This run uses the ASAP7 PDK with modified .lib files. The gates' delay, capacitance and power values were changed, so the results differ from those of the original ASAP7. The other PDK files (.lef, .gds, wire RC) are unchanged.

### src/rtl/backtrack_ctrl_if.sv
// -----------------------------------------------------------------------------
// backtrack_ctrl_if
//   Bus between the backtrack controller and the trace-table stack.
//   master : the backtrack controller (issues pop/push, reads the popped entry)
//   slave  : the trace-table stack
//   Signals:
//     tt_pop      pop request            (master -> slave)
//     tt_push     push request           (master -> slave)
//     tt_type_wr  pushed type, 1=Forced  (master -> slave)
//     tt_val_wr   pushed value           (master -> slave)
//     tt_var_wr   pushed variable        (master -> slave)
//     tt_type_rd  top entry type, 0=Decide 1=Forced (slave -> master)
//     tt_val_rd   top entry value        (slave -> master)
//     tt_var_rd   top entry variable     (slave -> master)
//     tt_empty    stack empty, registered in the stack (slave -> master)
// -----------------------------------------------------------------------------
`timescale 1ns/1ps
`ifndef MAX_VARS_BITS
`define MAX_VARS_BITS 8
`endif

interface backtrack_ctrl_if #(
  parameter int VAR_BITS = `MAX_VARS_BITS
) ();
  logic                tt_pop;
  logic                tt_push;
  logic                tt_type_wr;
  logic                tt_val_wr;
  logic [VAR_BITS-1:0] tt_var_wr;
  logic                tt_type_rd;
  logic                tt_val_rd;
  logic [VAR_BITS-1:0] tt_var_rd;
  logic                tt_empty;

  modport master (
    output tt_pop, tt_push, tt_type_wr, tt_val_wr, tt_var_wr,
    input  tt_type_rd, tt_val_rd, tt_var_rd, tt_empty
  );

  modport slave (
    input  tt_pop, tt_push, tt_type_wr, tt_val_wr, tt_var_wr,
    output tt_type_rd, tt_val_rd, tt_var_rd, tt_empty
  );
endinterface

### src/rtl/backtrack_ctrl.sv
// -----------------------------------------------------------------------------
// backtrack_ctrl
//   Reader side of the trace-table stack. On a conflict it pops trace entries,
//   unassigning each popped variable, until the most recent Decide entry is
//   found; that variable is then pushed back as Forced with the opposite value
//   and written to the variable store. Running out of entries reports UNSAT.
//
//   Optional feature macro: BT_STATS_EN
//     defined   -> CNT_BITS parameter and bt_count port present; bt_count
//                  counts completed backtracks, saturating at all-ones.
//     undefined -> no counter, no bt_count port.
//
//   Ports:
//     clock         system clock
//     reset         synchronous, active-high
//     bt_start      conflict detected; request one backtrack (ignored if busy)
//     bt_busy       controller is not idle
//     bt_done       1-cycle pulse: flipped decision pushed
//     bt_unsat      1-cycle pulse: trace empty, no decision left
//     flip_var      flipped variable (valid with bt_done, else 0)
//     flip_val      new value of flip_var (valid with bt_done, else 0)
//     tt            trace-stack bus (master side)
//     unassign_en   clear assignment of unassign_var this cycle
//     unassign_var  variable to unassign
//     assign_en     write flip_val to flip_var this cycle
//     bt_count      completed backtracks (BT_STATS_EN only)
// -----------------------------------------------------------------------------
// state  | meaning
// IDLE   | waiting for bt_start
// POP    | popping trace entries until a Decide entry or an empty stack
// PUSH   | pushing the flipped decision back as Forced, reporting done
// -----------------------------------------------------------------------------
`timescale 1ns/1ps
`ifndef MAX_VARS_BITS
`define MAX_VARS_BITS 8
`endif

module backtrack_ctrl #(
  parameter int VAR_BITS = `MAX_VARS_BITS
`ifdef BT_STATS_EN
  ,
  parameter int CNT_BITS = 16
`endif
) (
  input  logic                clock,
  input  logic                reset,
  input  logic                bt_start,
  output logic                bt_busy,
  output logic                bt_done,
  output logic                bt_unsat,
  output logic [VAR_BITS-1:0] flip_var,
  output logic                flip_val,
  backtrack_ctrl_if.master    tt,
  output logic                unassign_en,
  output logic [VAR_BITS-1:0] unassign_var,
  output logic                assign_en
`ifdef BT_STATS_EN
  ,
  output logic [CNT_BITS-1:0] bt_count
`endif
);

  typedef enum logic [1:0] {
    S_IDLE = 2'd0,
    S_POP  = 2'd1,
    S_PUSH = 2'd2
  } state_t;

  state_t              state;
  state_t              state_nxt;
  logic [VAR_BITS-1:0] var_q;
  logic                val_q;

  logic                pop_c;
  logic                push_c;
  logic                type_wr_c;
  logic                val_wr_c;
  logic [VAR_BITS-1:0] var_wr_c;

  // A Decide entry seen while popping ends the pop phase.
  logic                decide_hit;
  assign decide_hit = (state == S_POP) && !tt.tt_empty && !tt.tt_type_rd;

  always_ff @(posedge clock) begin
    if (reset) begin
      state <= S_IDLE;
    end else begin
      state <= state_nxt;
    end
  end

  always_ff @(posedge clock) begin
    if (reset) begin
      var_q <= '0;
      val_q <= 1'b0;
    end else if (decide_hit) begin
      var_q <= tt.tt_var_rd;
      val_q <= ~tt.tt_val_rd;
    end
  end

  always_comb begin
    state_nxt = state;
    case (state)
      S_IDLE: begin
        if (bt_start) state_nxt = S_POP;
      end
      S_POP: begin
        if (tt.tt_empty)         state_nxt = S_IDLE;
        else if (!tt.tt_type_rd) state_nxt = S_PUSH;
      end
      S_PUSH: begin
        state_nxt = S_IDLE;
      end
      default: begin
        state_nxt = S_IDLE;
      end
    endcase
  end

  // Outputs are forced low while reset is held so that a reset arriving in
  // the middle of a backtrack cannot issue a pop or push in that cycle.
  always_comb begin
    bt_busy      = 1'b0;
    bt_done      = 1'b0;
    bt_unsat     = 1'b0;
    flip_var     = '0;
    flip_val     = 1'b0;
    unassign_en  = 1'b0;
    unassign_var = '0;
    assign_en    = 1'b0;
    pop_c        = 1'b0;
    push_c       = 1'b0;
    type_wr_c    = 1'b0;
    val_wr_c     = 1'b0;
    var_wr_c     = '0;
    if (!reset) begin
      case (state)
        S_POP: begin
          bt_busy = 1'b1;
          if (tt.tt_empty) begin
            bt_unsat = 1'b1;
          end else begin
            pop_c        = 1'b1;
            unassign_en  = 1'b1;
            unassign_var = tt.tt_var_rd;
          end
        end
        S_PUSH: begin
          bt_busy   = 1'b1;
          push_c    = 1'b1;
          type_wr_c = 1'b1;
          val_wr_c  = val_q;
          var_wr_c  = var_q;
          assign_en = 1'b1;
          bt_done   = 1'b1;
          flip_var  = var_q;
          flip_val  = val_q;
        end
        default: begin
        end
      endcase
    end
  end

  assign tt.tt_pop     = pop_c;
  assign tt.tt_push    = push_c;
  assign tt.tt_type_wr = type_wr_c;
  assign tt.tt_val_wr  = val_wr_c;
  assign tt.tt_var_wr  = var_wr_c;

`ifdef BT_STATS_EN
  always_ff @(posedge clock) begin
    if (reset) begin
      bt_count <= '0;
    end else if (bt_done && (bt_count != {CNT_BITS{1'b1}})) begin
      bt_count <= bt_count + 1'b1;
    end
  end
`endif

endmodule

### src/flat_wrapper.sv
// flat-port wrapper written by rule: the top's interface ports become plain ports
module backtrack_ctrl_flat 
#(
  parameter int VAR_BITS = `MAX_VARS_BITS

)
  (clock, reset, bt_start, bt_busy, bt_done, bt_unsat, flip_var, flip_val, unassign_en, unassign_var, assign_en, tt_tt_pop, tt_tt_push, tt_tt_type_wr, tt_tt_val_wr, tt_tt_var_wr, tt_tt_type_rd, tt_tt_val_rd, tt_tt_var_rd, tt_tt_empty);
  backtrack_ctrl_if #(.VAR_BITS(VAR_BITS)) tt_i ();
  input  logic clock;
  input  logic reset;
  input  logic bt_start;
  output logic bt_busy;
  output logic bt_done;
  output logic bt_unsat;
  output logic [VAR_BITS-1:0] flip_var;
  output logic flip_val;
  output logic unassign_en;
  output logic [VAR_BITS-1:0] unassign_var;
  output logic assign_en;
  output wire logic [$bits(tt_i.tt_pop)-1:0] tt_tt_pop;
  output wire logic [$bits(tt_i.tt_push)-1:0] tt_tt_push;
  output wire logic [$bits(tt_i.tt_type_wr)-1:0] tt_tt_type_wr;
  output wire logic [$bits(tt_i.tt_val_wr)-1:0] tt_tt_val_wr;
  output wire logic [$bits(tt_i.tt_var_wr)-1:0] tt_tt_var_wr;
  input wire logic [$bits(tt_i.tt_type_rd)-1:0] tt_tt_type_rd;
  input wire logic [$bits(tt_i.tt_val_rd)-1:0] tt_tt_val_rd;
  input wire logic [$bits(tt_i.tt_var_rd)-1:0] tt_tt_var_rd;
  input wire logic [$bits(tt_i.tt_empty)-1:0] tt_tt_empty;
  assign tt_tt_pop = tt_i.tt_pop;
  assign tt_tt_push = tt_i.tt_push;
  assign tt_tt_type_wr = tt_i.tt_type_wr;
  assign tt_tt_val_wr = tt_i.tt_val_wr;
  assign tt_tt_var_wr = tt_i.tt_var_wr;
  assign tt_i.tt_type_rd = tt_tt_type_rd;
  assign tt_i.tt_val_rd = tt_tt_val_rd;
  assign tt_i.tt_var_rd = tt_tt_var_rd;
  assign tt_i.tt_empty = tt_tt_empty;
  backtrack_ctrl #(.VAR_BITS(VAR_BITS)) u_core (.clock(clock), .reset(reset), .bt_start(bt_start), .bt_busy(bt_busy), .bt_done(bt_done), .bt_unsat(bt_unsat), .flip_var(flip_var), .flip_val(flip_val), .tt(tt_i), .unassign_en(unassign_en), .unassign_var(unassign_var), .assign_en(assign_en));
endmodule
### config.mk
export PLATFORM = asap7
export DESIGN_NAME = backtrack_ctrl_flat
export DESIGN_NICKNAME = d
export VERILOG_FILES = /design/src/rtl/backtrack_ctrl_if.sv /design/src/rtl/backtrack_ctrl.sv /design/src/flat_wrapper.sv
export SDC_FILE = /design/constraint.sdc
export NUM_CORES = 1
export LEC_CHECK = 0
export ABC_AREA = 1
export BUFFER_PORTS_ARGS = -buffer_cell BUFx3_ASAP7_75t_R
export CAP_MARGIN = 5
export CORE_MARGIN = 3
export CORE_UTILIZATION = 52
export CORNER = TC
export CTS_CLUSTER_SIZE = 10
export DETAILED_ROUTE_END_ITERATION = 7
export PLACE_DENSITY = 0.92
export SLEW_MARGIN = 20
export SYNTH_ARGS = -nofsm -noshare
export SYNTH_HDL_FRONTEND = slang
export SYNTH_SLANG_ARGS = --single-unit
export TC_NLDM_LIB_FILES = /design/modified/asap7sc7p5t_AO_RVT_TT_nldm_211120.lib /design/modified/asap7sc7p5t_INVBUF_RVT_TT_nldm_220122.lib /design/modified/asap7sc7p5t_OA_RVT_TT_nldm_211120.lib /design/modified/asap7sc7p5t_SIMPLE_RVT_TT_nldm_211120.lib /design/modified/asap7sc7p5t_SEQ_RVT_TT_nldm_220123.lib
### constraint.sdc
# times in ps, capacitances in fF
create_clock -name clock -period 170 [get_ports clock]
set_input_delay 17 -clock clock [delete_from_list [all_inputs] [get_ports clock]]
set_output_delay 17 -clock clock [all_outputs]
set_load 0.5 [all_outputs]
### asap7_excerpts/config.mk
# From asap7/config.mk (excerpt)
# The design's config.mk overrides what is set with ?=.
export DONT_USE_CELLS          = *x1p*_ASAP7* *xp*_ASAP7*
export DONT_USE_CELLS          += SDF* ICG*
export PLACE_DENSITY ?= 0.60
export MIN_ROUTING_LAYER       ?= M2
export MIN_CLK_ROUTING_LAYER   ?= M4
export MAX_ROUTING_LAYER       ?= M7
### asap7_excerpts/tech.lef
# From asap7/lef/asap7_tech_1x_201209.lef (excerpt)
LAYER M2
  TYPE ROUTING ;
  DIRECTION HORIZONTAL ;
  WIDTH 0.018 ;
  PITCH 0.045 0.036 ;
END M2
LAYER M3
  TYPE ROUTING ;
  DIRECTION VERTICAL ;
  PITCH 0.036 ;
  WIDTH 0.018 ;
END M3
LAYER M4
  TYPE ROUTING ;
  DIRECTION HORIZONTAL ;
  PITCH 0.048 ;
  WIDTH 0.024 ;
END M4
LAYER M5
  TYPE ROUTING ;
  DIRECTION VERTICAL ;
  PITCH 0.048 ;
  WIDTH 0.024 ;
END M5
LAYER M6
  TYPE ROUTING ;
  DIRECTION HORIZONTAL ;
  PITCH 0.064 ;
  WIDTH 0.032 ;
END M6
LAYER M7
  TYPE ROUTING ;
  DIRECTION VERTICAL ;
  PITCH 0.064 ;
  WIDTH 0.032 ;
  TYPE ROUTING ;
  DIRECTION VERTICAL ;
END M7
# From asap7/lef/asap7sc7p5t_28_R_1x_220121a.lef (excerpt)
SITE asap7sc7p5t
  CLASS CORE ;
  SIZE 0.054 BY 0.270 ;
END asap7sc7p5t
### asap7_excerpts/setRC.tcl
# From asap7/setRC.tcl (excerpt)
# kohm/um and fF/um, for estimates until the routed wires are extracted.
set_layer_rc -layer M2 -resistance 4.62311E-02 -capacitance 1.84542E-01
set_layer_rc -layer M3 -resistance 3.63251E-02 -capacitance 1.53955E-01
set_layer_rc -layer M4 -resistance 2.03083E-02 -capacitance 1.89434E-01
set_layer_rc -layer M5 -resistance 1.93005E-02 -capacitance 1.71593E-01
set_layer_rc -layer M6 -resistance 1.18619E-02 -capacitance 1.76146E-01
set_layer_rc -layer M7 -resistance 1.25311E-02 -capacitance 1.47030E-01
set_wire_rc -signal -resistance 3.23151E-02 -capacitance 1.73323E-01
set_wire_rc -clock -resistance 5.13971E-02 -capacitance 1.44549E-01
### asap7_excerpts/modified/cells.lib
/* modified .lib (not the original values) */
/* Excerpt of the modified library that the flow read. It holds, for a selection of cell families,
   the type with the most total area after synthesis of run 1. It also covers part of the worst
   setup path after synthesis of run 1. Delay tables are given for some arcs of that path, cut to
   the rows and columns near its slews and loads. Further tables are examples, with their first few
   index points only. Units and nominal conditions, the same in each file, are given once. Other
   cells, attributes and tables are omitted. */
/* /design/modified/asap7sc7p5t_AO_RVT_TT_nldm_211120.lib (modified) */
library (asap7sc7p5t_AO_RVT_TT_nldm_211120) {
  delay_model : table_lookup;
  capacitive_load_unit (1,ff);
  leakage_power_unit : "1pW";
  time_unit : "1ps";
  voltage_unit : "1V";
  input_threshold_pct_fall : 50;
  input_threshold_pct_rise : 50;
  nom_voltage : 0.7;
  output_threshold_pct_fall : 50;
  output_threshold_pct_rise : 50;
  slew_lower_threshold_pct_fall : 10;
  slew_lower_threshold_pct_rise : 10;
  slew_upper_threshold_pct_fall : 90;
  slew_upper_threshold_pct_rise : 90;
  lu_table_template (delay_template_7x7_x1) {
    variable_1 : input_net_transition;
    variable_2 : total_output_net_capacitance;
  }
  cell (AOI21x1_ASAP7_75t_R) {
    area : 0.11664;
    leakage_power () {
      value : 135.846;
    }
    pin (Y) {
      direction : output;
      function : "(!A1 * !B) + (!A2 * !B)";
      max_capacitance : 23.04;
      timing () {
        related_pin : "A1";
        timing_sense : negative_unate;
        timing_type : combinational;
        cell_rise (delay_template_7x7_x1) {
          index_1 ("5, 10, 20");
          index_2 ("0.36, 0.72, 1.44");
          values ( \
            "5.51007, 6.54053, 8.52052", \
            "6.35113, 7.37181, 9.36365", \
            "7.60604, 8.83475, 11.0482" \
          );
        }
      }
    }
    pin (A1) {
      direction : input;
      capacitance : 0.912266;
      rise_capacitance : 0.901041;
      fall_capacitance : 0.912266;
    }
    pin (A2) {
      direction : input;
      capacitance : 0.789897;
      rise_capacitance : 0.789897;
      fall_capacitance : 0.789221;
    }
    pin (B) {
      direction : input;
      capacitance : 0.930183;
      rise_capacitance : 0.930183;
      fall_capacitance : 0.928568;
    }
  }
}
/* /design/modified/asap7sc7p5t_INVBUF_RVT_TT_nldm_220122.lib (modified) */
library (asap7sc7p5t_INVBUF_RVT_TT_nldm_211120) {
  lu_table_template (delay_template_7x7_x1) {
    variable_1 : input_net_transition;
    variable_2 : total_output_net_capacitance;
  }
  cell (BUFx12f_ASAP7_75t_R) {
    area : 0.26244;
    pin (Y) {
      direction : output;
      function : "A";
      max_capacitance : 368.64;
      timing () {
        related_pin : "A";
        timing_sense : positive_unate;
        timing_type : combinational;
        cell_fall (delay_template_7x7_x1) {
          index_1 ("10, 20, 40");
          index_2 ("5.76, 11.52, 23.04, 46.08");
          values ( \
            "13.5911, 15.3662, 18.334, 23.5744", \
            "16.2169, 17.9855, 20.9327, 26.1762", \
            "20.6916, 22.5187, 25.5473, 30.8429" \
          );
        }
      }
    }
    pin (A) {
      direction : input;
      capacitance : 1.61659;
      rise_capacitance : 1.61659;
      fall_capacitance : 1.61557;
    }
  }
  cell (BUFx2_ASAP7_75t_R) {
    area : 0.0729;
    leakage_power () {
      value : 221.01;
    }
    pin (Y) {
      direction : output;
      function : "A";
      max_capacitance : 92.16;
    }
    pin (A) {
      direction : input;
      capacitance : 0.368653;
      rise_capacitance : 0.368653;
      fall_capacitance : 0.368619;
    }
  }
  cell (INVx1_ASAP7_75t_R) {
    area : 0.04374;
    leakage_power () {
      value : 90.0395;
    }
    pin (Y) {
      direction : output;
      function : "!A";
      max_capacitance : 46.08;
      timing () {
        related_pin : "A";
        timing_sense : negative_unate;
        timing_type : combinational;
        cell_fall (delay_template_7x7_x1) {
          index_1 ("10, 20, 40");
          index_2 ("1.44, 2.88");
          values ( \
            "6.40055, 9.34718", \
            "8.42581, 11.5931", \
            "11.2282, 15.4874" \
          );
        }
      }
    }
    pin (A) {
      direction : input;
      capacitance : 0.619928;
      rise_capacitance : 0.619928;
      fall_capacitance : 0.619647;
    }
  }
}
/* /design/modified/asap7sc7p5t_OA_RVT_TT_nldm_211120.lib (modified) */
library (asap7sc7p5t_OA_RVT_TT_nldm_211120) {
  lu_table_template (delay_template_7x7_x1) {
    variable_1 : input_net_transition;
    variable_2 : total_output_net_capacitance;
  }
  cell (OAI21x1_ASAP7_75t_R) {
    area : 0.11664;
    leakage_power () {
      value : 135.882;
    }
    pin (Y) {
      direction : output;
      function : "(!A1 * !A2) + (!B)";
      max_capacitance : 46.08;
      timing () {
        related_pin : "A1";
        timing_sense : negative_unate;
        timing_type : combinational;
        cell_rise (delay_template_7x7_x1) {
          index_1 ("5, 10, 20");
          index_2 ("0.72, 1.44");
          values ( \
            "7.23212, 9.22698", \
            "8.29402, 10.3089", \
            "10.4966, 12.6161" \
          );
        }
      }
    }
    pin (A1) {
      direction : input;
      capacitance : 0.88992;
      rise_capacitance : 0.88992;
      fall_capacitance : 0.87764;
    }
    pin (A2) {
      direction : input;
      capacitance : 0.761998;
      rise_capacitance : 0.761998;
      fall_capacitance : 0.761938;
    }
    pin (B) {
      direction : input;
      capacitance : 1.00055;
      rise_capacitance : 0.99884;
      fall_capacitance : 1.00055;
    }
  }
}
/* /design/modified/asap7sc7p5t_SIMPLE_RVT_TT_nldm_211120.lib (modified) */
library (asap7sc7p5t_SIMPLE_RVT_TT_nldm_211120) {
  lu_table_template (delay_template_7x7_x1) {
    variable_1 : input_net_transition;
    variable_2 : total_output_net_capacitance;
  }
  power_lut_template (power_template_7x7_x1) {
    variable_1 : input_transition_time;
    variable_2 : total_output_net_capacitance;
  }
  cell (AND3x1_ASAP7_75t_R) {
    area : 0.08748;
    leakage_power () {
      value : 203.535;
    }
    pin (Y) {
      direction : output;
      function : "(A * B * C)";
      max_capacitance : 46.08;
      timing () {
        related_pin : "A";
        timing_sense : positive_unate;
        timing_type : combinational;
        cell_rise (delay_template_7x7_x1) {
          index_1 ("5, 10");
          index_2 ("0.72, 1.44");
          values ( \
            "16.2084, 19.0073", \
            "17.1673, 20.0012" \
          );
        }
      }
    }
    pin (A) {
      direction : input;
      capacitance : 0.55437;
      rise_capacitance : 0.553756;
      fall_capacitance : 0.55437;
    }
    pin (B) {
      direction : input;
      capacitance : 0.519834;
      rise_capacitance : 0.519834;
      fall_capacitance : 0.508635;
    }
    pin (C) {
      direction : input;
      capacitance : 0.519153;
      rise_capacitance : 0.519153;
      fall_capacitance : 0.50692;
    }
  }
  cell (NAND3x1_ASAP7_75t_R) {
    area : 0.16038;
    leakage_power () {
      value : 121.665;
    }
    pin (Y) {
      direction : output;
      function : "(!A) + (!B) + (!C)";
      max_capacitance : 46.08;
      timing () {
        related_pin : "A";
        timing_sense : negative_unate;
        timing_type : combinational;
        cell_rise (delay_template_7x7_x1) {
          index_1 ("5, 10");
          index_2 ("0.72, 1.44, 2.88");
          values ( \
            "5.44301, 7.23072, 10.5645", \
            "6.36065, 8.15858, 11.5014" \
          );
        }
      }
      internal_power () {
        related_pin : "C";
        rise_power (power_template_7x7_x1) {
          index_1 ("5, 10, 20");
          index_2 ("0.72, 1.44");
          values ( \
            "0.492564, 0.492515", \
            "0.483247, 0.48557", \
            "0.478035, 0.475728" \
          );
        }
      }
    }
    pin (A) {
      direction : input;
      capacitance : 0.931378;
      rise_capacitance : 0.930593;
      fall_capacitance : 0.931378;
    }
    pin (B) {
      direction : input;
      capacitance : 0.907438;
      rise_capacitance : 0.907438;
      fall_capacitance : 0.869162;
    }
    pin (C) {
      direction : input;
      capacitance : 0.86976;
      rise_capacitance : 0.86976;
      fall_capacitance : 0.82787;
    }
  }
  cell (NOR2x2_ASAP7_75t_R) {
    area : 0.1458;
    leakage_power () {
      value : 215.005;
    }
    pin (Y) {
      direction : output;
      function : "(!A * !B)";
      max_capacitance : 92.16;
      timing () {
        related_pin : "B";
        timing_sense : negative_unate;
        timing_type : combinational;
        cell_rise (delay_template_7x7_x1) {
          index_1 ("5, 10, 20, 40");
          index_2 ("1.44, 2.88, 5.76");
          values ( \
            "5.59175, 7.53797, 11.3979", \
            "6.62694, 8.62518, 12.4952", \
            "8.32689, 10.7267, 14.5978", \
            "10.6012, 13.7321, 18.7258" \
          );
        }
      }
      internal_power () {
        related_pin : "B";
        rise_power (power_template_7x7_x1) {
          index_1 ("5, 10, 20");
          index_2 ("1.44, 2.88");
          values ( \
            "0.750075, 0.760038", \
            "0.732209, 0.749805", \
            "0.712556, 0.726108" \
          );
        }
      }
    }
    pin (A) {
      direction : input;
      capacitance : 1.37086;
      rise_capacitance : 1.32247;
      fall_capacitance : 1.37086;
    }
    pin (B) {
      direction : input;
      capacitance : 1.45609;
      rise_capacitance : 1.45609;
      fall_capacitance : 1.4509;
    }
  }
  cell (OR3x1_ASAP7_75t_R) {
    area : 0.08748;
    leakage_power () {
      value : 110.641;
    }
    pin (Y) {
      direction : output;
      function : "(A) + (B) + (C)";
      max_capacitance : 46.08;
      timing () {
        related_pin : "A";
        timing_sense : positive_unate;
        timing_type : combinational;
        cell_fall (delay_template_7x7_x1) {
          index_1 ("10, 20, 40");
          index_2 ("1.44, 2.88");
          values ( \
            "17.3173, 20.6923", \
            "18.9485, 22.3193", \
            "22.1138, 25.5211" \
          );
        }
      }
    }
    pin (A) {
      direction : input;
      capacitance : 0.573764;
      rise_capacitance : 0.573764;
      fall_capacitance : 0.57173;
    }
    pin (B) {
      direction : input;
      capacitance : 0.53647;
      rise_capacitance : 0.525491;
      fall_capacitance : 0.53647;
    }
    pin (C) {
      direction : input;
      capacitance : 0.536748;
      rise_capacitance : 0.524744;
      fall_capacitance : 0.536748;
    }
  }
}
/* /design/modified/asap7sc7p5t_SEQ_RVT_TT_nldm_220123.lib (modified) */
library (asap7sc7p5t_SEQ_RVT_TT_nldm_220123) {
  lu_table_template (delay_template_7x7) {
    variable_1 : input_net_transition;
    variable_2 : total_output_net_capacitance;
  }
  power_lut_template (passive_power_template_7x1) {
    variable_1 : input_transition_time;
  }
  cell (DFFHQNx1_ASAP7_75t_R) {
    area : 0.2916;
    leakage_power () {
      value : 404.337;
    }
    pin (QN) {
      direction : output;
      function : "IQN";
      max_capacitance : 46.08;
      timing () {
        related_pin : "CLK";
        timing_sense : non_unate;
        timing_type : rising_edge;
        cell_rise (delay_template_7x7) {
          index_1 ("5, 10");
          index_2 ("1.44, 2.88");
          values ( \
            "26.3968, 30.4444", \
            "27.2797, 31.3282" \
          );
        }
      }
    }
    pin (CLK) {
      direction : input;
      capacitance : 0.379789;
      rise_capacitance : 0.379574;
      fall_capacitance : 0.379789;
      internal_power () {
        when : "(!D * !QN)";
        fall_power (passive_power_template_7x1) {
          index_1 ("5, 10");
          values ( \
            "0.734511, 0.730118" \
          );
        }
      }
    }
    pin (D) {
      direction : input;
      capacitance : 0.447058;
      rise_capacitance : 0.447058;
      fall_capacitance : 0.444565;
    }
    ff (IQN,IQNN) {
      clocked_on : "CLK";
      next_state : "!D";
    }
  }
}
# results with the modified .lib
Word level (Yosys, flattened, before mapping)
Index checks and enable logic that the tools add are counted.
{ "op_classes": {"n_eq_ne": 4, "mux": 21, "bitwise_logic": 1, "reduce_logical": 7} }
{ "ops": {"columns": ["cell", "n"], "rows": [
  ["8-bit 2-to-1 mux", 5],
  ["1-bit 2-to-1 mux", 12],
  ["2-bit 2-to-1 mux", 3],
  ["2-bit one-hot mux with 2 select lines", 1],
  ["3-bit != test, second input constant", 1],
  ["2-bit by 1-bit equality test with 1-bit output, second input constant", 1],
  ["2-bit equality test, second input constant", 1],
  ["1-bit logical AND", 2],
  ["1-bit logical NOT", 2],
  ["2-bit logical NOT", 1],
  ["2-bit != test, second input constant", 1],
  ["2-bit AND reduction", 1],
  ["2-bit OR reduction", 1],
  ["1-bit inverter", 1]
]} }
{ "totals": {"reg_bits": 11, "inputBits": 14, "output_inout_bits": 34} }

Depth between registers and ports, before layout
Gate-level depths: netlist of run 1.
{ "depth": {"word_depth": 4, "ltp_mapped": 7, "mapped_depth_nobuf": 4} }

Least setup slack after synthesis of run 1
Ideal clock, no wire load.
{ "synth_path": {"kind": "register to output", "from": "register u_core.state[0]", "to": "output tt_tt_var_wr[0]", "t_arrival_ps": 93.0, "required_ps": 153.0, "path_slack_ps": 60.0, "path_stages_with_launch": 6, "path_buffers": 2, "cell_sequence": "DFFHQNx1 -> INVx1 -> OR3x1 -> BUFx12f -> NOR2x2 -> BUFx2"} }
{ "synth_between": {"elab_chain_len": 3} }
{ "synth_lines": {"columns": ["element", "line", "source"], "rows": [
  ["from (decl)", "backtrack_ctrl.sv:69", "state_t state;"],
  ["from (signal assigned)", "backtrack_ctrl.sv:88", "state <= state_nxt;"],
  ["2-bit equality test", null, null],
  ["8-bit 2-to-1 mux (2 in a row)", null, null],
  ["to (decl)", "flat_wrapper.sv:24", "output wire logic [$bits(tt_i.tt_var_wr)-1:0] tt_tt_var_wr;"]
]} }
No other way between the ends.

Worst setup path in the final report of run 1
{ "layout_path": {"from": "register u_core.state[1]", "to": "output bt_unsat"} }
{ "layout_between": {"elab_chain_len": 3} }
{ "layout_lines": {"columns": ["element", "line", "source"], "rows": [
  ["2-bit by 1-bit equality test with 1-bit output", "backtrack_ctrl.sv:138", "case (state)"],
  ["1-bit 2-to-1 mux", "backtrack_ctrl.sv:138", null],
  ["1-bit 2-to-1 mux", "backtrack_ctrl.sv:137", "if (!reset) begin"],
  ["to (decl)", "flat_wrapper.sv:14", "output logic bt_unsat;"]
]} }
No other way between the ends.

Cells and area after synthesis of run 1, for the excerpt's cell types
{ "synth_cell_usage": {"columns": ["cell", "n", "total_area_um2"], "rows": [
  ["DFFHQNx1", 11, 3.208],
  ["NOR2x2", 19, 2.770],
  ["NAND3x1", 11, 1.764],
  ["AOI21x1", 10, 1.166],
  ["BUFx2", 15, 1.094],
  ["OAI21x1", 9, 1.050],
  ["INVx1", 14, 0.612],
  ["BUFx12f", 2, 0.525],
  ["AND3x1", 1, 0.087],
  ["OR3x1", 1, 0.087],
  ["other types (5)", 18, 1.750],
  ["all cells", 111, 14.113]
]} }

Cell delays on the worst setup path before layout of run 1
Ideal clock, no wire load.
{ "synth_launch": {"kind": "register to output", "launch_clock_arrival_ps": 0.0} }
{ "synth_arcs": {"columns": ["cell", "pins", "edge_in_out", "input_transition_ps", "fanout", "load_fF", "cell_delay_ps", "out_arrival_ps"], "rows": [
  ["DFFHQNx1", "CLK->QN", "rise->rise", 0.0, 3, 2.87, 29.5, 29.5],
  ["INVx1", "A->Y", "rise->fall", 18.9, 2, 2.04, 9.5, 39.1],
  ["OR3x1", "A->Y", "fall->fall", 11.2, 2, 2.34, 19.6, 58.7],
  ["BUFx12f", "A->Y", "fall->fall", 12.9, 10, 14.27, 16.8, 75.5],
  ["NOR2x2", "B->Y", "fall->rise", 10.5, 2, 0.87, 5.9, 81.4],
  ["BUFx2", "A->Y", "rise->rise", 6.4, 1, 0.50, 11.6, 93.0]
]} }
{ "synth_path_end": {"t_arrival_ps": 93.0, "required_ps": 153.0, "path_slack_ps": 60.0} }

# results with the modified .lib
==> results of run 1 <==
-- layer usage --
layer / global-route usage / vias to the layer above
M7: 0 / -
M6: 0 / 0
M5: 0.0332 / 2
M4: 0.0287 / 33
M3: 0.0636 / 60
M2: 0.0493 / 478
M1: - / 395
-- Yosys cell counts --
master,instances,area share
BUFx2,15,0.077
NAND2x2,2,0.021
DFFHQNx1,11,0.23
NOR2x2,19,0.20
NAND2x1,10,0.062
INVx2,2,0.0083
INVx1,14,0.043
BUFx12f,2,0.037
AND3x1,1,0.0062
OAI21x1,9,0.074
AOI21x1,10,0.083
NAND3x1,11,0.13
OR3x1,1,0.0062
NOR2x1,2,0.012
BUFx6f,2,0.021
-- cells in the final DEF (no fill, tap or decap) --
master    count
INVx1        14
NOR2x1        2
BUFx3        47
NAND2x2       2
OR3x2         1
BUFx4         1
NAND2x1      10
AND3x1        1
BUFx2         3
OAI21x1       9
AOI21x1      10
DFFHQNx1     11
BUFx6f        1
NOR2x2       19
INVx2         2
NAND3x1      11
-- sequential cells by signal, summed over array words and instances (netlist names) --
name / flops
u_core.state: 2
u_core.var_q: 8
u_core.val_q: 1
-- tightest hold or removal path: stages --
cell and delay (ps):
BUFx3 11, NAND3x1 7, AOI21x1 5
-- area by class of cell --
class                      count  area, sq um  area share
clock buffer                   4        0.321      0.0180
timing repair buffer          48         4.26       0.239
tap                           36         1.05      0.0588
sequential                    11         3.21       0.180
inverter                      16        0.729      0.0408
multi-input combinational     65         8.28       0.464
-- logic make-up after synthesis --
family          share of synthesized area
simple gates                        0.429
flops                               0.227
compound gates                      0.157
buf+inv                             0.187
-- final timing paths --
kind | end | slack, ps | depth (start not counted)
worst max-delay path | bt_unsat | 12 | 6
worst min register to register | u_core.val_q | 33 | 3
worst max register to register | u_core.state[1] | 79 | 3
worst min-delay path | u_core.var_q[2] | 5 | 3
-- power breakdown --
part / switching, mW / internal (mW) / leakage [nW] / total (mW)
logic: 0.0220 / 0.0164 / 21.3 / 0.0385
registers: 0.00183 / 0.102 / 4.27 / 0.104
clock network: 0.0228 / 0.0279 / 0.525 / 0.0507
total: 0.0467 / 0.147 / 26.1 / 0.193
==> results.cfg, run 1 <==
[timing]
setup-violations-final = 0
tightest_slew_ps = 58.7
fin_worst_hold_slack_ps = 5.09
fmax_mhz = 6320
finClkSkew_ps = 1.52
rsz0062_at_grt = false
min_period_over_period = 0.931
slew_headroom = 0.817
finalHoldViolations = 0
drv_slew = 0
period_minus_slack_ps = 158
setup_tns_ps = 0
setup_ws_ps = 11.8

[placement]
dp_hpwl_um = 315
place.gp.congestion = 0.454
place_area_sq_um = 17.5
place_ws_ps = 34.8
post-place-cells = 176
io_buffers = 47

[clock_network]
tritoncts = done
clkTransAtPathRegs_ps = 14
cts_hold_buf = 0
cts-resized-gates = 0
cts_inserted_buffers = 3
insertion_delay_ps = 29
numClockSinks = 11
cts-root-buf = BUFx2
clockBufferDepth = 2
postCtsSetupBuffers = 0
htreeDepth = 1

[worst_setup_path]
cp-start-kind = register
r2r-start = u_core.state[1]
startpoint = u_core.state[1]
cp.required_ps = 153
cpLargestDelayFamily = buffers and inverters
cp.arrival_ps = 141
critPathMaxFanout = 12
setup.worst_path.end_class = output pin
path_cells = INVx2 -> NOR2x2 -> NAND2x1 -> BUFx6f -> NOR2x1 -> BUFx3
path_class = reg -> out
cp_slowest_stage_delay_ps = 35
worstPathBufferInverterCount = 3
slowest_stage = DFFHQNx1

[layout]
n_antenna_cell = 0
area_delta_synth_final_pct = 26.5
nFillCells = 129
drive_gt1_frac = 0.528
layout.cells.non_filler = 180
final_cell_area_sq_um = 17.8
final_core_util = 0.708
fin_nets = 159

[synthesis]
ys_seq_area_frac = 0.227
syn_area_per_cell_sq_um = 0.127
synth_area_sq_um = 14.1
synth_seq_cells = 11
synth_warnings = 1
synthesis.instances = 111
syn_nets = 125
synth_cell_type_count = 15

[floorplanning]
io_pins = 48
die-area_sq_um = 126
coreArea_sq_um = 25.2
start_util = 0.560
die_y_um = 11.2
die_x_um = 11.2
fp-row-count = 18

[global_route]
grt_overflow = 0
grt_pass1_vias = 1022
grt_pass1_wl_um = 534
grt_max_degree = 13
gr-usage-all-layers = 0.0349

[route]
first_pass_iters = 2
drtAntennaViolNets = 0
wl_per_cell_um = 1.97
drt-m2-wl_um = 93
route.m3.wl_um = 153
detailroute.via_count = 968
wl_um = 355
remaining_drc_errors = 0
wl_m4_um = 58
routed_via_density = 5.38
drt-initial-drc-count = 7

[worst_hold_path]
hold_path.class = in -> reg
min-delay-start = tt_tt_var_rd[2]

[job]
drv_cap = 0

[pwr]
ir_drop_uv = 5480
p_leak_nw = 26.1
powerDensity_nw_per_um2 = 10800
total_power_mw = 0.193

[outcome]
status = completed
(Power assumes the default switching activity.)
==> inputs of run 2 (changes only) <==
--- a/config.mk
+++ b/config.mk
@@ -5,15 +5,15 @@
 export SDC_FILE = /design/constraint.sdc
 export NUM_CORES = 1
 export LEC_CHECK = 0
-export ABC_AREA = 1
 export BUFFER_PORTS_ARGS = -buffer_cell BUFx3_ASAP7_75t_R
 export CAP_MARGIN = 5
 export CORE_MARGIN = 3
-export CORE_UTILIZATION = 52
+export CORE_UTILIZATION = 49
 export CORNER = TC
 export CTS_CLUSTER_SIZE = 10
 export DETAILED_ROUTE_END_ITERATION = 7
-export PLACE_DENSITY = 0.92
+export GPL_TIMING_DRIVEN = 0
+export PLACE_DENSITY = 0.91
 export SLEW_MARGIN = 20
 export SYNTH_ARGS = -nofsm -noshare
 export SYNTH_HDL_FRONTEND = slang
# results with the modified .lib
==> run 2 against run 1 <==
Synthesized area decreased by 19%. Synthesized cell count decreased by 8.1%. Combinational power fell by 3%. Fmax shrank 0.73%. Cell area is 6.3% lower. Total power about the same. Global-route usage rose by 0.075 points. Largest power group unchanged.
==> results.cfg, run 2 <==
[outcome]
status = completed

[worst_setup_path]
cpLargestDelayFamily = buffers and inverters
path_class = reg -> out
cp.required_ps = 153
cp_common_cell = INVx1
crit_cells = 5
r2r_cells = 4
cp.arrival_ps = 142
setup.worst_path.end_class = output pin
cp_slowest_stage_delay_ps = 33
path_cells = INVx1 -> OR3x1 -> INVx1 -> BUFx2 -> BUFx3
critPathMaxFanout = 10
slowest_stage = OR3x1
worstPathBufferInverterCount = 4
cp-start-kind = register

[synthesis]
synth_warnings = 1
synthMostInstantiatedCell = BUFx2
synthesis.instances = 102
synth_top_area_frac = 0.281
synth_seq_cells = 11
synth_top_flop_cell = DFFHQNx1
synth_area_sq_um = 11.4
yosys.area.top_type = DFFHQNx1
synthTopCellsByArea = DFFHQNx1, BUFx6f, BUFx2, OA211x2, AND2x2
syn_area_per_cell_sq_um = 0.112
synth_common_cells = BUFx2, INVx1, DFFHQNx1
synth_cell_type_count = 19
ys_async_sr_fraction = 0
ys_seq_area_frac = 0.281
syn_nets = 116

[layout]
largest_reg_flops = 8
drive_gt1_frac = 0.671
max_flop_register = u_core.var_q
nFillCells = 120
layout.cells.non_filler = 184
reg_top3 = u_core.var_q: 8 flops, u_core.state: 2 flops, u_core.val_q: 1 flops
n_antenna_cell = 0
final_common_cell = BUFx3
area_delta_synth_final_pct = 46.3
fin_nets = 167
final_cell_mix = BUFx3, BUFx2, INVx1, DFFHQNx1

[clock_network]
htreeDepth = 1
insertion_delay_ps = 28
cts-resized-gates = 0
cts_inserted_buffers = 3
clockBufferDepth = 2
clkTransAtPathRegs_ps = 14
postCtsSetupBuffers = 0
cts-root-buf = BUFx2
numClockSinks = 11
cts_hold_buf = 0
tritoncts = done

[timing]
tightest_slew_ps = 47.1
slew_headroom = 0.853
finClkSkew_ps = 1.26
rsz0062_at_grt = false
fmax_mhz = 6270
fin_worst_hold_slack_ps = 7.90
setup_tns_ps = 0
min_period_over_period = 0.938
period_minus_slack_ps = 159
setup-violations-final = 0
drv_slew = 0
finalHoldViolations = 0

[route]
drt-m2-wl_um = 104
wl_um = 349
wl_per_cell_um = 1.90
route.m3.wl_um = 146
routed_via_density = 5.23
remaining_drc_errors = 0
wl_m4_um = 60
detailroute.via_count = 963
drtAntennaViolNets = 0
drt-initial-drc-count = 35
first_pass_iters = 3

[floorplanning]
fp-row-count = 16
io_pins = 48
coreArea_sq_um = 20.5
die_y_um = 10.8
die-area_sq_um = 117
die_x_um = 10.8
start_util = 0.557

[job]
drv_cap = 0

[placement]
place.gp.congestion = 0.480
io_buffers = 47
dp_hpwl_um = 304
post-place-cells = 181

[global_route]
grt_pass1_vias = 979
grt_pass1_wl_um = 498
grt_max_degree = 11
grt_overflow = 0
gr-usage-all-layers = 0.0356

[pwr]
p_leak_nw = 34.7
powerDensity_nw_per_um2 = 11500
ir_drop_uv = 4820
total_power_mw = 0.193

[worst_hold_path]
min_path_cells = 3
hold_path.class = in -> reg
==> run 2: stage by stage <==
stage | instance area, sq um | util | setup slack, ps
6_report | 16.7 | 0.815 | 10.6
5_1_grt | 16.7 | 0.815 | 1.50
4_1_cts | 16.8 | 0.818 | 5.39
3_5_place_dp | 16.5 | 0.803 | 36.9
3_3_place_gp | 16.5 | 0.803 | 38.0
2_1_floorplan | 11.4 | - | 53.5
==> run 2: logic make-up (layout without fill, tap and decap cells) <==
kind of cell | after synthesis | count (layout) | synth area share
simple gates | 37 | 37 | 0.301
flops | 11 | 11 | 0.281
compound gates | 10 | 10 | 0.102
xor+xnor | 1 | 1 | 0.0140
buf+inv | 43 | 93 | 0.302
==> run 2: worst reg2reg max path, delay by kind of cell, from the launching register on <==
kind / cells / stage delay, ps
buffers and inverters: 2 / 25
AOI/OAI and AO/OA: 1 / 25
and+or+nand+nor: 1 / 35
DFF: 1 / 29
==> run 2: layer usage <==
metal  global-route usage  vias to the layer above  share of wire
M1                      -                      409              -
M2                 0.0523                      469           0.30
M3                 0.0686                       59           0.42
M4                 0.0291                       26           0.17
M5                 0.0268                        0           0.11
M6                      0                        0              0
M7                      0                        -              0
==> run 2: final timing paths <==
check | start | end | slack (ps)
max | u_core.state[0] | tt_tt_type_wr | 11
min | reset | u_core.var_q[5] | 8
max reg2reg | u_core.state[0] | u_core.var_q[4] | 50
min reg2reg | u_core.var_q[5] | u_core.var_q[5] | 35
==> run 2: power breakdown <==
group | internal [mW] | switching, mW
logic | 0.0250 | 0.0124
registers | 0.104 | 0.00162
clock network | 0.0279 | 0.0224
==> run 2: area by class of cell <==
class,instances,area [sq um],share of cell area
inverter,15,0.700,0.0418
sequential,11,3.21,0.192
clock buffer,4,0.321,0.0192
multi-input combinational,48,4.77,0.285
tap,32,0.933,0.0558
buffer,27,2.68,0.160
timing repair buffer,47,4.11,0.246
==> inputs of run 3 (changes only) <==
--- a/config.mk
+++ b/config.mk
@@ -8,12 +8,12 @@
 export BUFFER_PORTS_ARGS = -buffer_cell BUFx3_ASAP7_75t_R
 export CAP_MARGIN = 5
 export CORE_MARGIN = 3
-export CORE_UTILIZATION = 49
+export CORE_UTILIZATION = 30
 export CORNER = TC
 export CTS_CLUSTER_SIZE = 10
 export DETAILED_ROUTE_END_ITERATION = 7
 export GPL_TIMING_DRIVEN = 0
-export PLACE_DENSITY = 0.91
+export PLACE_DENSITY = 0.64
 export SLEW_MARGIN = 20
 export SYNTH_ARGS = -nofsm -noshare
 export SYNTH_HDL_FRONTEND = slang
# results with the modified .lib
==> run 3 against run 2 <==
Hold slack improved by 0.20 ps. Clock power is 2% lower. First-iteration DRC count decreased by 69%.
==> results.cfg, run 3 (same netlist as run 2, synthesis figures left out) <==
[outcome]
status = completed

[clock_network]
clockBufferDepth = 2
insertion_delay_ps = 27
numClockSinks = 11
clkTransAtPathRegs_ps = 14
htreeDepth = 1
cts-root-buf = BUFx2
cts_inserted_buffers = 3
tritoncts = done
cts_hold_buf = 0

[layout]
drive_gt1_frac = 0.678
ff_latch_area_sq_um = 3.21
final_cell_mix = BUFx3, BUFx2, INVx1, DFFHQNx1
final_cell_area_sq_um = 17.0
nFillCells = 212
max_flop_register = u_core.var_q
largest_reg_flops = 8
final_common_cell = BUFx3
area_delta_synth_final_pct = 49.0
fin_nets = 167
n_antenna_cell = 0
reg_top3 = u_core.var_q: 8 flops, u_core.state: 2 flops, u_core.val_q: 1 flops
multi_input_comb_area_sq_um = 4.78

[route]
routed_via_density = 4.92
drtAntennaViolNets = 0
detailroute.via_count = 955
remaining_drc_errors = 0
first_pass_iters = 2
wl_um = 354
drt-initial-drc-count = 11
wl_per_cell_um = 1.82

[floorplanning]
io_pins = 48
die_y_um = 12.2
start_util = 0.330
coreArea_sq_um = 34.6
die_x_um = 12.2
die-area_sq_um = 148
fp-row-count = 21

[timing]
tightest_slew_ps = 42.0
finClkSkew_ps = 1.06
drv_slew = 0
rsz0062_at_grt = false
min_period_over_period = 0.914
period_minus_slack_ps = 155
setup_ws_ps = 14.7
setup-violations-final = 0
fmax_mhz = 6440
finalHoldViolations = 0
slew_headroom = 0.869
fin_worst_hold_slack_ps = 8.10
setup_tns_ps = 0

[global_route]
grt_overflow = 0
grt_pass1_wl_um = 534
grt_pass1_vias = 942
grt_max_degree = 11
gr-usage-all-layers = 0.0288

[placement]
dp_hpwl_um = 312
place.gp.congestion = 0.479
place_area_sq_um = 16.8
place_ws_ps = 34.1
io_buffers = 47

[pwr]
total_power_mw = 0.192
powerDensity_nw_per_um2 = 11300
p_leak_nw = 34.8
ir_drop_uv = 3190

[job]
drv_cap = 0

[worst_setup_path]
critPathMaxFanout = 10
path_class = reg -> out
cp.required_ps = 153
r2r_cells = 4
cp.arrival_ps = 138
cp-start-kind = register
setup.worst_path.end_class = output pin

[worst_hold_path]
min_path_cells = 3
hold_path.class = in -> reg
[run 3: cell types whose count changed in the layout (fill, tap and decap cells not counted)]
cell	before	now
OR3x1	1	0
OR3x2	0	1
[run 3: path summary, 6_finish.rpt]
| path | from | end | slack, ps |
|---|---|---|---|
| worst max-delay path | u_core.state[0] | unassign_var[0] | 15 |
| worst min register to register | u_core.var_q[5] | u_core.var_q[5] | 35 |
| worst max register to register | u_core.state[0] | u_core.var_q[6] | 49 |
| worst min-delay path | reset | u_core.var_q[5] | 8 |
[run 3: routing by layer]
layer	wire, um	GRT usage	vias to the layer above	share of wire
M7	0	0	-	0
M6	0	0	0	0
M5	30	0.0151	0	0.085
M4	73	0.0319	19	0.21
M3	119	0.0422	62	0.34
M2	131	0.0563	465	0.37
M1	-	-	409	-
[run 3: per-stage QoR]
step                      utilization  std cells
after floorplan                     -        102
after global placement          0.485        191
after detailed placement        0.485        191
after CTS                       0.494        195
after global routing            0.492        194
final                           0.492        194
[run 3: power breakdown]
part | internal [mW] | leakage (nW) | total, mW | switching, mW
logic | 0.0250 | 30.0 | 0.0374 | 0.0123
clock network | 0.0279 | 0.525 | 0.0495 | 0.0216
registers | 0.104 | 4.28 | 0.105 | 0.00158
[run 3: repair_timing]
action | 4_1_cts | 5_1_grt
setup buffers | 0 | 0
gates resized for setup | 0 | 1
setup endpoints to repair | 0 | 7
[run 3: area by class of cell]
type | instances | share of cell area
multi-input cells | 48 | 0.281
repair buffers | 47 | 0.241
flip-flops and latches | 11 | 0.188
plain buffers | 27 | 0.158
well taps | 42 | 0.0719
inverters | 15 | 0.0411
clock buffers | 4 | 0.0188
[run 3: critical path, cell delays in order (launching register included)]
cell	delay, ps
DFFHQNx1	29
INVx1	14
AND4x1	22
BUFx3	18
AND2x2	16
BUFx3	11
